`config.mk`:
```
export PLATFORM = asap7
export DESIGN_NAME = gate_sweep_ctrl
export DESIGN_NICKNAME = d
export VERILOG_FILES = /design/src/rtl/gate_sweep_ctrl.sv
export SDC_FILE = /design/constraint.sdc
export NUM_CORES = 1
export LEC_CHECK = 0
export ABC_AREA = 1
export BUFFER_PORTS_ARGS = -buffer_cell BUFx2_ASAP7_75t_R
export CAP_MARGIN = 10
export CORE_MARGIN = 2
export CORE_UTILIZATION = 58
export CORNER = TC
export CTS_CLUSTER_DIAMETER = 50
export DETAILED_ROUTE_END_ITERATION = 10
export HOLD_SLACK_MARGIN = 2.0
export PLACE_DENSITY_LB_ADDON = 0.1
export SKIP_LAST_GASP = 1
export SLEW_MARGIN = 0
export SYNTH_ARGS = -nofsm -noshare
export SYNTH_HDL_FRONTEND = slang
export SYNTH_SLANG_ARGS = --single-unit
```
`constraint.sdc`:
```
# times in ps, capacitances in fF
create_clock -name clk -period 442 [get_ports clk]
set_clock_uncertainty 10 [all_clocks]
set_input_delay 44.2 -clock clk [delete_from_list [all_inputs] [get_ports clk]]
set_output_delay 44.2 -clock clk [all_outputs]
set_load 0.5 [all_outputs]
```
`src/rtl/gate_sweep_ctrl.sv`:
```
// Truth-table sweep controller: drives every input vector onto a small gate, samples its output
// and scores it against EXP_TABLE. Optional macro GATE_SWEEP_STOP_ON_FAIL_EN ends on first mismatch.
module gate_sweep_ctrl #(
    parameter int unsigned            N_IN       = 2,
    parameter int unsigned            SETTLE_CYC = 2,
    parameter logic [(1<<N_IN)-1:0]   EXP_TABLE  = 4'b0110
) (
    input  logic            clk,
    input  logic            rst,
    input  logic            start,
    input  logic            gate_out,
    output logic [N_IN-1:0] vec_out,
    output logic            busy,
    output logic            done,
    output logic            pass,
    output logic [N_IN:0]   fail_count,
    output logic [N_IN-1:0] first_fail_vec,
    output logic            fail_valid
);

    localparam logic [N_IN-1:0] LAST_VEC    = '1;
    localparam logic [N_IN:0]   FAIL_MAX    = {1'b1, {N_IN{1'b0}}};
    localparam logic [3:0]      SETTLE_LOAD = (SETTLE_CYC == 0) ? 4'd0 : 4'(SETTLE_CYC - 1);

    typedef enum logic [2:0] {StIdle, StApply, StSettle, StSample, StDone} state_e;

    state_e     state;
    logic [3:0] settle_cnt;
    logic       mismatch;
    logic       sweep_end;

    assign mismatch = (gate_out != EXP_TABLE[vec_out]);

`ifdef GATE_SWEEP_STOP_ON_FAIL_EN
    assign sweep_end = (vec_out == LAST_VEC) || mismatch;
`else
    assign sweep_end = (vec_out == LAST_VEC);
`endif

    always_ff @(posedge clk or posedge rst) begin
        if (rst) begin
            state          <= StIdle;
            settle_cnt     <= 4'd0;
            vec_out        <= '0;
            busy           <= 1'b0;
            done           <= 1'b0;
            pass           <= 1'b0;
            fail_count     <= '0;
            first_fail_vec <= '0;
            fail_valid     <= 1'b0;
        end else begin
            done <= 1'b0;
            unique case (state)
                StIdle: begin
                    if (start) begin
                        state      <= StApply;
                        vec_out    <= '0;
                        busy       <= 1'b1;
                        fail_count <= '0;
                        fail_valid <= 1'b0;
                        pass       <= 1'b0;
                    end
                end
                StApply: begin
                    if (SETTLE_CYC > 0) begin
                        state      <= StSettle;
                        settle_cnt <= SETTLE_LOAD;
                    end else begin
                        state <= StSample;
                    end
                end
                StSettle: begin
                    if (settle_cnt == 4'd0) begin
                        state <= StSample;
                    end else begin
                        settle_cnt <= settle_cnt - 4'd1;
                    end
                end
                StSample: begin
                    if (mismatch) begin
                        if (fail_count != FAIL_MAX) begin
                            fail_count <= fail_count + {{N_IN{1'b0}}, 1'b1};
                        end
                        if (!fail_valid) begin
                            first_fail_vec <= vec_out;
                            fail_valid     <= 1'b1;
                        end
                    end
                    if (sweep_end) begin
                        state <= StDone;
                        busy  <= 1'b0;
                        done  <= 1'b1;
                        // include the mismatch being scored on this same edge
                        pass  <= (fail_count == '0) && !mismatch;
                    end else begin
                        state   <= StApply;
                        vec_out <= vec_out + {{(N_IN-1){1'b0}}, 1'b1};
                    end
                end
                StDone: begin
                    state <= StIdle;
                end
                default: begin
                    state <= StIdle;
                end
            endcase
        end
    end

endmodule

```
# After elaboration in Yosys (flattened, before gate mapping)
# Cells that the tools add are included.
# word_totals
regBits	18
input_bits	4
out_inout_bits	11
word_cells	66
# classes
add_sub_neg	3
order_cmp	1
n_eq_ne	13
n_mux	25
bitwise	1
reduce_logical	14
# ops
cell	n
$mux W3	6
$ne A2 B2 Y1 const B	7
$pmux W3 S4	1
$reduce_and A3 Y1	4
$mux W1	8
$pmux W4 S2	1
$eq A3 B2 Y1 const B	2
$logic_not A3 Y1	2
$pmux W1 S2	3
$pmux W3 S2	1
$logic_not A4 Y1	1
$mux W2	2
$mux W4	1
$pmux W2 S2	1
$reduce_and A2 Y1	2
$reduce_and A4 Y1	1
$reduce_bool A2 Y1	2
$sub A4 B1 Y4 const B	1
$add A3 B1 Y3 const B	1
$eq A3 B1 Y1 const B	1
$lt A2 B3 Y1 const B	1
$ne A3 B3 Y1 const B	1
$add A2 B1 Y2 const B	1
$bmux W1 S2	1
5 further kinds	5

# Longest topological paths before layout
# Gate-level depths: netlist of the first run.
# depth
word_depth	7
mapped_depth	7
depth_no_buf	7

# Worst setup path before layout of the first run
# OpenSTA, ideal clock, no wires.
# synth_path
path_kind	reg-to-reg
startpoint	register state[0]
endpoint	register settle_cnt[0]
setup_time_ps	22.7
t_arrival_ps	221.5
t_required_ps	409.3
slack_ps	187.8
path_stages_with_launch	8
n_path_buf	0
period_less_slack_ps	254.2
cell_sequence	DFFASRHQNx1 NAND2x2 NOR2x1 INVx2 AO21x2 NAND2x2 OR2x2 NAND2x1
# synth_between
elab_chain_cells	3
word_cells_on_any_way	6
cone_classes	eq/ne (3); mux (1); reduce/logical (2)
# synth_rtl
element	line_no	rtl
start: declaration	27	state_e state;
start signal: assignment	42	state <= StIdle;
start signal: assignment	56	state <= StApply;
start signal: assignment	66	state <= StSettle;
$eq A3 B2 Y1 / $eq A3 B1 Y1 (equally long branches)	53	unique case (state)
$ne A2 B2 Y1 (no line) / $reduce_bool A2 Y1 (equally long branches)	--	
$reduce_and A2 Y1 (no line)	--	
end signal: assignment	76	settle_cnt <= settle_cnt - 4'd1;
end: declaration	28	logic [3:0] settle_cnt;
# Several ways; a longest one is shown, not always the timed one.
# A chain may end at the register's enable or synchronous reset.

# Worst setup path in the final report of the first run
# layout_path
startpoint	register state[2]
endpoint	register first_fail_vec[0]
# layout_between
elab_chain_cells	2
# layout_rtl
element	line_no	rtl
$eq A3 B2 Y1	53	
$reduce_and A3 Y1 (no line)	--	
end signal: assignment	85	first_fail_vec <= vec_out;
end: declaration	17	output logic [N_IN-1:0] first_fail_vec,
# No other way between the ends.

==> impl_metrics.ini, run 1 <==
[critical_path]
cp_top_family = simple AND/OR/NAND/NOR gates
crit_path_start_kind = flop
crit_fanout = 11
cp.arrival_ps = 305
crit_slowest_cell = DFFASRHQNx1
worst-r2r-setup-slack_ps = 156
regToRegStartpoint = state[2]
required_ps = 461
cp-end-kind = flop
cp_common_cell = NAND2x1
r2r_cells = 7
worst-setup-path-type = reg2reg
critPathBufInv = 2
slowest_delay_ps = 80
crit_chain = INVx3 -> NOR3x2 -> INVx1 -> NOR2x1 -> NAND2x1 -> NAND2x1 -> NAND2x1
r2r_end = first_fail_vec[0]

[route]
wl_m3_um = 123
wl_per_cell_um = 1.344
routed-wl-m4_um = 24
wirelength_um = 246
dr_total_vias = 982
routed_via_density = 5.366
drtAntennaViolNets = 0
route.detailed.drc = 0
drtIter0Drc = 18
wl_m2_um = 92
dr.pass1.iters = 2

[global_route]
grt.overflow.total = 0
track_usage_pct = 3.894
grt_pass1_wl_um = 431
grt_max_degree = 19
first_global_vias = 971

[sta]
period_needed_ps = 286.1
rsz0062_at_grt = no
timing.slew.headroom_pct = 54.61
fmax_ghz = 3.496
fin_crit_sh_pct = 64.72
final-setup-viol-count = 0
tightest_slew_ps = 145.2
finalMaxSlewViolations = 0
final.setup.tns_ps = 0
final-hold-violation-count = 0

[synthesis]
ys_seq_area_share_pct = 43.94
yosysWarnings = 1
ys_ff_latch = 18
yosysUniqueCellTypes = 23
synthCells = 113
avgSynthCellArea_um2 = 0.1374
synth_area_um2 = 15.53

[floorplan]
io_pins = 15
die_area_um2 = 84.16
start_util_pct = 62.95
fp.dieW_um = 9.174
num_rows = 18
coreArea_um2 = 24.67
die_height_um = 9.174

[clock_network]
cts_tree = built
cts_setup_buffers = 0
cts.htree.levels = 1
cts_buffers = 3
cts.sink_count = 18
cts.path.max_buffers = 2
clkLatencyLatePin_ps = 45
cts_hold_buffers = 0
clk_transition_reported_paths_ps = 31
root_buffer = BUFx2
post_cts_resized = 0

[outcome]
status = completed

[finish]
nNetsFinal = 152
register_area_um2 = 6.823
area_growth_pct = 19.72
fillers = 129
multiInputGateArea_um2 = 7.596
postLayoutCellArea_um2 = 18.59
drive_gt1_share_pct = 23.81
diodes = 0

[place]
hpwlAfterDp_um = 210.6
placed_cell_area_um2 = 18.20
portBuffers = 14
gp_congestion = 0.5251

[run]
drv_cap = 0

[power]
power_density_nw_per_um2 = 15480
p_leak_nw = 11.37
irDropWorstVdd_uv = 5966

[worst_hold_path]
hp-class = in2async
[report_power, final]
part / switching, mW / total [mW] / internal (mW) / leakage [nW]
registers: 0.0214 / 0.0912 / 0.0698 / 2.88
logic: 0.0961 / 0.167 / 0.0714 / 8.05
clock network: 0.0145 / 0.0291 / 0.0146 / 0.443
[cells in the final DEF (no fill, tap or decap)]
| master | instances |
|---|---|
| OA21x2 | 3 |
| XNOR2x2 | 1 |
| DFFASRHQNx1 | 18 |
| INVx1 | 18 |
| TIEHIx1 | 18 |
| AOI21x1 | 5 |
| NOR2x1 | 10 |
| NOR3x2 | 1 |
| BUFx8 | 1 |
| XOR2x2 | 3 |
| OR4x1 | 2 |
| AND3x1 | 3 |
| INVx2 | 1 |
| BUFx2 | 17 |
| NAND2x1 | 17 |
| NAND2x2 | 2 |
| AND2x2 | 3 |
| OR3x1 | 5 |
| OAI21x1 | 10 |
| INVx3 | 1 |
| AO21x2 | 1 |
| OR2x2 | 1 |
| NAND3x1 | 1 |
| AO21x1 | 5 |
[area by class of cell]
cell class / instances / area share, %
tie cells: 18 / 4.235
repair buffers: 14 / 5.490
clock buffers: 4 / 2.118
flip-flops and latches: 18 / 36.71
well taps: 36 / 5.647
multi-input cells: 73 / 40.86
inverters: 20 / 4.941
[layer usage]
layer	part of all wire, %	vias up	track usage, %
M7	0	-	0
M6	0	0	0
M5	2.4	0	1.243
M4	9.8	12	1.511
M3	50	49	7.676
M2	37	518	8.416
M1	-	403	-
[cell families (layout without fill, tap and decap cells)]
logic type	Yosys count	in the layout	share of synthesized area (%)
other	1	18	0.2817
XOR/XNOR	4	4	4.131
AO/OA/AOI/OAI	24	24	16.71
buffers and inverters	21	38	6.854
AND/OR/NAND/NOR	45	45	28.08
flip-flops	18	18	43.94
[cell usage after synthesis]
master	instances	area, µm²
OAI21x1	10	1.166
OR3x1	5	0.4374
AO21x1	5	0.4374
NAND3x1	1	0.1604
XOR2x2	3	0.4811
AND3x1	3	0.2624
OR4x1	2	0.2041
NOR2x1	10	0.8748
NAND2x1	17	1.487
AND2x2	3	0.2624
DFFASRHQNx1	18	6.823
BUFx6f	1	0.1458
AO21x2	1	0.1021
AOI21x1	5	0.5832
OA21x2	3	0.3062
INVx3	1	0.07290
NOR3x2	1	0.2916
INVx1	18	0.7873
TIEHIx1	1	0.04374
XNOR2x2	1	0.1604
NAND2x2	2	0.2916
INVx2	1	0.05832
OR2x2	1	0.08748
[sequential cells by signal, indices dropped and copies added, names as in the netlist]
name            flops
vec_out             2
first_fail_vec      2
fail_count          3
done                1
fail_valid          1
busy                1
pass                1
settle_cnt          4
state               3
[per-stage QoR]
step           utilization [%]  setup WS [ps]  hold WS (ps)  total power, mW  cells
2_1_floorplan                -          187.8         43.41           0.2360    130
3_3_place_gp             73.76          166.8         44.95           0.2581    179
3_5_place_dp             73.76          159.9         45.86           0.2612    179
4_1_cts                  75.35          155.8         18.86           0.2900    183
5_1_grt                  75.35          142.7         20.90           0.3018    183
6_report                 75.35          155.9         18.66           0.2878    183
[worst register-to-register path, delay by kind of cell, from the launching register on]
family	cells	stage delay, ps
buffers and inverters	2	71
flip-flops	1	80
AND/OR/NAND/NOR	5	109
[how the worst max path moves through the flow]
stage               slack [ps]                end      from  depth (start not counted)
finish                     156  first_fail_vec[0]  state[2]                          7
global route               143  first_fail_vec[0]  state[2]                          7
CTS                        156  first_fail_vec[0]  state[2]                          7
detailed placement         160  first_fail_vec[0]  state[2]                          7
global placement           167  first_fail_vec[0]  state[2]                          7
floorplan                  188      settle_cnt[0]  state[0]                          7
Power figures use the tool's default switching activity.
==> run 2: changes to the inputs <==
CORE_UTILIZATION = 57   (was 58)
clock period = 290 ps   (was 442 ps; I/O delays follow)
==> impl_metrics.ini, run 2 (synthesis results as in run 1) <==
[finish]
drive_gt1_share_pct = 24.83
largest_register = settle_cnt
largest_reg_flops = 4
layout_common_cells = 18 x INVx1, 18 x DFFASRHQNx1, 18 x TIEHIx1
diodes = 0
fillers = 143
largestRegisters = settle_cnt x4, fail_count x3, state x3
area_growth_pct = 20.84
nNetsFinal = 154
fin_util_pct = 75.26

[route]
wl_m2_um = 98
wirelength_um = 254
route.detailed.drc = 0
wl_m3_um = 126
drtAntennaViolNets = 0
wl_per_cell_um = 1.373
dr_total_vias = 1052
dr.pass1.iters = 2
drtIter0Drc = 17
routed-wl-m4_um = 21
routed_via_density = 5.686

[sta]
final.setup.tns_ps = 0
rsz0062_at_grt = no
final-hold-violation-count = 0
timing.slew.headroom_pct = 52.45
tightest_slew_ps = 152.2
fmax_ghz = 3.759
final-setup-viol-count = 0
layout_setup_ws_ps = 23.97
period_needed_ps = 266.0
finalMaxSlewViolations = 0
fin_crit_sh_pct = 91.73

[critical_path]
worst-setup-path-type = reg2reg
worst-r2r-setup-slack_ps = 24
crit_path_start_kind = flop
crit_chain = NAND2x2 -> NOR2x1 -> INVx2 -> AO21x2 -> NAND2x2 -> OR2x2 -> NAND2x1
crit_fanout = 6
r2r_cells = 7
r2r_end = settle_cnt[0]
cp-startpoint = state[0]
cp_top_family = simple AND/OR/NAND/NOR gates
cp.arrival_ps = 287
critical_path_depth = 7
crit_slowest_cell = DFFASRHQNx1
cp_common_cell = NAND2x2
critPathBufInv = 1
slowest_delay_ps = 86
cp-end-kind = flop
regToRegStartpoint = state[0]
required_ps = 311

[place]
place_ws_ps = 25.37
hpwlAfterDp_um = 211.6
gp_congestion = 0.5243
portBuffers = 14

[clock_network]
post_cts_resized = 0
cts_hold_buffers = 0
clkLatencyLatePin_ps = 45
cts.sink_count = 18
cts_setup_buffers = 0
cts_buffers = 3
cts.path.max_buffers = 2
root_buffer = BUFx2
clk_transition_reported_paths_ps = 32
cts_tree = built
cts.htree.levels = 1

[floorplan]
die_area_um2 = 84.99
die_height_um = 9.219
fp.dieW_um = 9.219
coreArea_um2 = 24.93
io_pins = 15
num_rows = 18
start_util_pct = 62.28

[global_route]
grt_max_degree = 19
track_usage_pct = 3.808
grt_pass1_wl_um = 421
grt.overflow.total = 0
first_global_vias = 980

[power]
irDropWorstVdd_uv = 10490
p_leak_nw = 11.65
power.internal_mw = 0.2419
power_density_nw_per_um2 = 23760
power.share.clock_pct = 10.1
p_seq_share_pct = 31.2
power_switching_mw = 0.2040
power.share.switching_pct = 45.76
pwr-share-comb_pct = 58.7

[run]
drv_cap = 0

[outcome]
status = completed

[worst_hold_path]
hp-class = in2async
run 2: cell count changes in the layout (fill, tap and decap cells not counted):
cell   change
BUFx3      +2
run 2: power by group through the flow:
stage	clock network, mW	logic, mW	registers [mW]
final	0.0451	0.262	0.139
after global routing	0.0481	0.276	0.141
after CTS	0.0458	0.265	0.139
after detailed placement	0	0.263	0.141
after global placement	0	0.259	0.141
after floorplan	0	0.222	0.138
run 2: final cells by class:
| class | count | area, µm² | share of cell area [%] |
|---|---|---|---|
| Clock buffer | 4 | 0.3937 | 2.098 |
| Inverter | 20 | 0.9185 | 4.895 |
| Multi-Input combinational cell | 73 | 7.596 | 40.48 |
| Sequential cell | 18 | 6.823 | 36.36 |
| Tap cell | 36 | 1.050 | 5.594 |
| Tie cell | 18 | 0.7873 | 4.196 |
| Timing Repair Buffer | 16 | 1.196 | 6.371 |
run 2: worst max path at each step:
stage	end	slack, ps
after global routing	settle_cnt[0]	18
final	settle_cnt[0]	24
after detailed placement	settle_cnt[0]	25
after global placement	settle_cnt[0]	30
after CTS	settle_cnt[0]	24
after floorplan	settle_cnt[0]	36
run 2: routing by layer:
layer / global-route usage [%] / vias to the layer above / share of wire [%]
M1: - / 407 / -
M2: 7.781 / 579 / 39
M3: 7.600 / 52 / 50
M4: 1.688 / 14 / 8.3
M5: 1.471 / 0 / 3.1
M6: 0 / 0 / 0
M7: 0 / - / 0
run 2: metrics by stage:
stage          total power [mW]  std cells  area (µm²)  hold slack [ps]
2_1_floorplan            0.3597        130       16.27            34.03
3_3_place_gp             0.3999        181       18.37            46.89
3_5_place_dp             0.4043        181       18.37            45.73
4_1_cts                  0.4493        185       18.76            4.319
5_1_grt                  0.4647        185       18.76            7.253
6_report                 0.4459        185       18.76            3.855
==> run 3: changes to the inputs <==
==> constraint.sdc (replaced) <==
# times in ps, capacitances in fF
create_clock -name clk -period 290 [get_ports clk]
set_clock_uncertainty 10 [all_clocks]
set_input_delay 14.5 -clock clk [delete_from_list [all_inputs] [get_ports clk]]
set_output_delay 14.5 -clock clk [all_outputs]
set_load 0.5 [all_outputs]
==> impl_metrics.ini, run 3 (synthesis results as in run 1) <==
[outcome]
status = completed

[critical_path]
cp-end-kind = flop
r2r_cells = 7
regToRegStartpoint = state[0]
worst-r2r-setup-slack_ps = 23
crit_path_start_kind = flop
required_ps = 311
cp-startpoint = state[0]
crit_fanout = 6
endpoint = settle_cnt[0]
worst-setup-path-type = reg2reg
cp.arrival_ps = 288
r2r_end = settle_cnt[0]

[floorplan]
start_util_pct = 62.28
num_rows = 18
io_pins = 15
die_height_um = 9.219
die_area_um2 = 84.99
coreArea_um2 = 24.93
fp.dieW_um = 9.219

[finish]
area_growth_pct = 21.78
layout_common_cells = 19 x BUFx2, 18 x INVx1, 18 x DFFASRHQNx1, 18 x TIEHIx1, 17 x NAND2x1
fin_cells = 187
nNetsFinal = 156
largestRegisters = settle_cnt x4, fail_count x3, state x3
largest_reg_flops = 4
diodes = 0
largest_register = settle_cnt
final_common_cell = BUFx2
drive_gt1_share_pct = 25.83

[power]
p_seq_share_pct = 31.2
power.internal_mw = 0.2422
power_density_nw_per_um2 = 23620
pwr-share-comb_pct = 58.8
power_switching_mw = 0.2044
irDropWorstVdd_uv = 10490
power.share.clock_pct = 10.0
p_leak_nw = 11.79
power.share.switching_pct = 45.76

[run]
drv_cap = 0

[place]
gp_congestion = 0.5243
place_ws_ps = 25.37
hpwlAfterDp_um = 211.6
portBuffers = 14
placed_cells = 181

[global_route]
first_global_vias = 990
track_usage_pct = 3.825
grt_pass1_wl_um = 424
grt.overflow.total = 0
grt_max_degree = 19

[clock_network]
cts.path.max_buffers = 2
cts.sink_count = 18
cts_buffers = 3
clk_transition_reported_paths_ps = 31
post_cts_resized = 0
cts.htree.levels = 1
root_buffer = BUFx2
clkLatencyLatePin_ps = 45
cts_tree = built

[route]
wl_m2_um = 100
dr.pass1.iters = 3
wl_m3_um = 125
dr_total_vias = 1048
routed_via_density = 5.604
route.detailed.drc = 0
drtIter0Drc = 13
wl_per_cell_um = 1.358
wirelength_um = 254
routed-wl-m4_um = 20
drtAntennaViolNets = 0

[sta]
final.setup.tns_ps = 0
fin_crit_sh_pct = 91.95
fmax_ghz = 3.750
layout_setup_ws_ps = 23.34
period_needed_ps = 266.7
final.hold.worst_slack_ps = 6.730
tightest_slew_ps = 148.9
finalMaxSlewViolations = 0
timing.slew.headroom_pct = 53.46
final-hold-violation-count = 0
final-setup-viol-count = 0
rsz0062_at_grt = no

[worst_hold_path]
hp-class = in2async
==> run 3: changes by cell type in the layout (fill, tap and decap cells not counted) <==
cell,before,now
BUFx2,17,19
==> run 3: worst min-delay path by stage <==
| stage | end | cells after the start | startpoint |
|---|---|---|---|
| after global placement | fail_count[2] | 2 | rst |
| after floorplan | busy | 1 | rst |
| after CTS | fail_count[2] | 3 | rst |
| after global routing | pass | 4 | gate_out |
| after detailed placement | fail_count[2] | 2 | rst |
| final | fail_count[1] | 3 | rst |
==> run 3: repair_timing <==
action                    in CTS  in global routing
setup buffers                  0                  0
hold buffers                   2                  0
hold endpoints to repair      19                  0
==> run 3: stage by stage <==
stage | power (mW) | utilization (%) | area, µm²
2_1_floorplan | 0.3597 | - | 16.27
3_3_place_gp | 0.3999 | 73.68 | 18.37
3_5_place_dp | 0.4043 | 73.68 | 18.37
4_1_cts | 0.4498 | 75.85 | 18.91
5_1_grt | 0.4653 | 75.85 | 18.91
6_report | 0.4466 | 75.85 | 18.91
==> run 3: critical path: stages (launching register included) <==
cell and delay (ps):
DFFASRHQNx1 86, NAND2x2 33, NOR2x1 24, INVx2 18, AO21x2 24, NAND2x2 18
OR2x2 28, NAND2x1 10
==> run 3: per-layer routing <==
| layer | vias to the layer above | global-route usage, % | share of wire, % |
|---|---|---|---|
| M7 | - | 0 | 0 |
| M3 | 49 | 7.671 | 49 |
| M1 | 411 | - | - |
| M6 | 0 | 0 | 0 |
| M5 | 0 | 1.471 | 3.1 |
| M2 | 574 | 7.823 | 39 |
| M4 | 14 | 1.641 | 7.9 |
==> run 3: cell type report <==
cell class	count	area (µm²)
Timing Repair Buffer	18	1.341
Tie cell	18	0.7873
Sequential cell	18	6.823
Clock buffer	4	0.3937
Fill cell	143	6.022
Tap cell	36	1.050
Inverter	20	0.9185
Multi-Input combinational cell	73	7.596
==> run 3: power groups by stage <==
stage | clock network (mW) | logic [mW] | registers, mW
after floorplan | 0 | 0.222 | 0.138
after global routing | 0.0481 | 0.276 | 0.141
after detailed placement | 0 | 0.263 | 0.141
after global placement | 0 | 0.259 | 0.141
final | 0.0447 | 0.263 | 0.139
after CTS | 0.0458 | 0.265 | 0.139
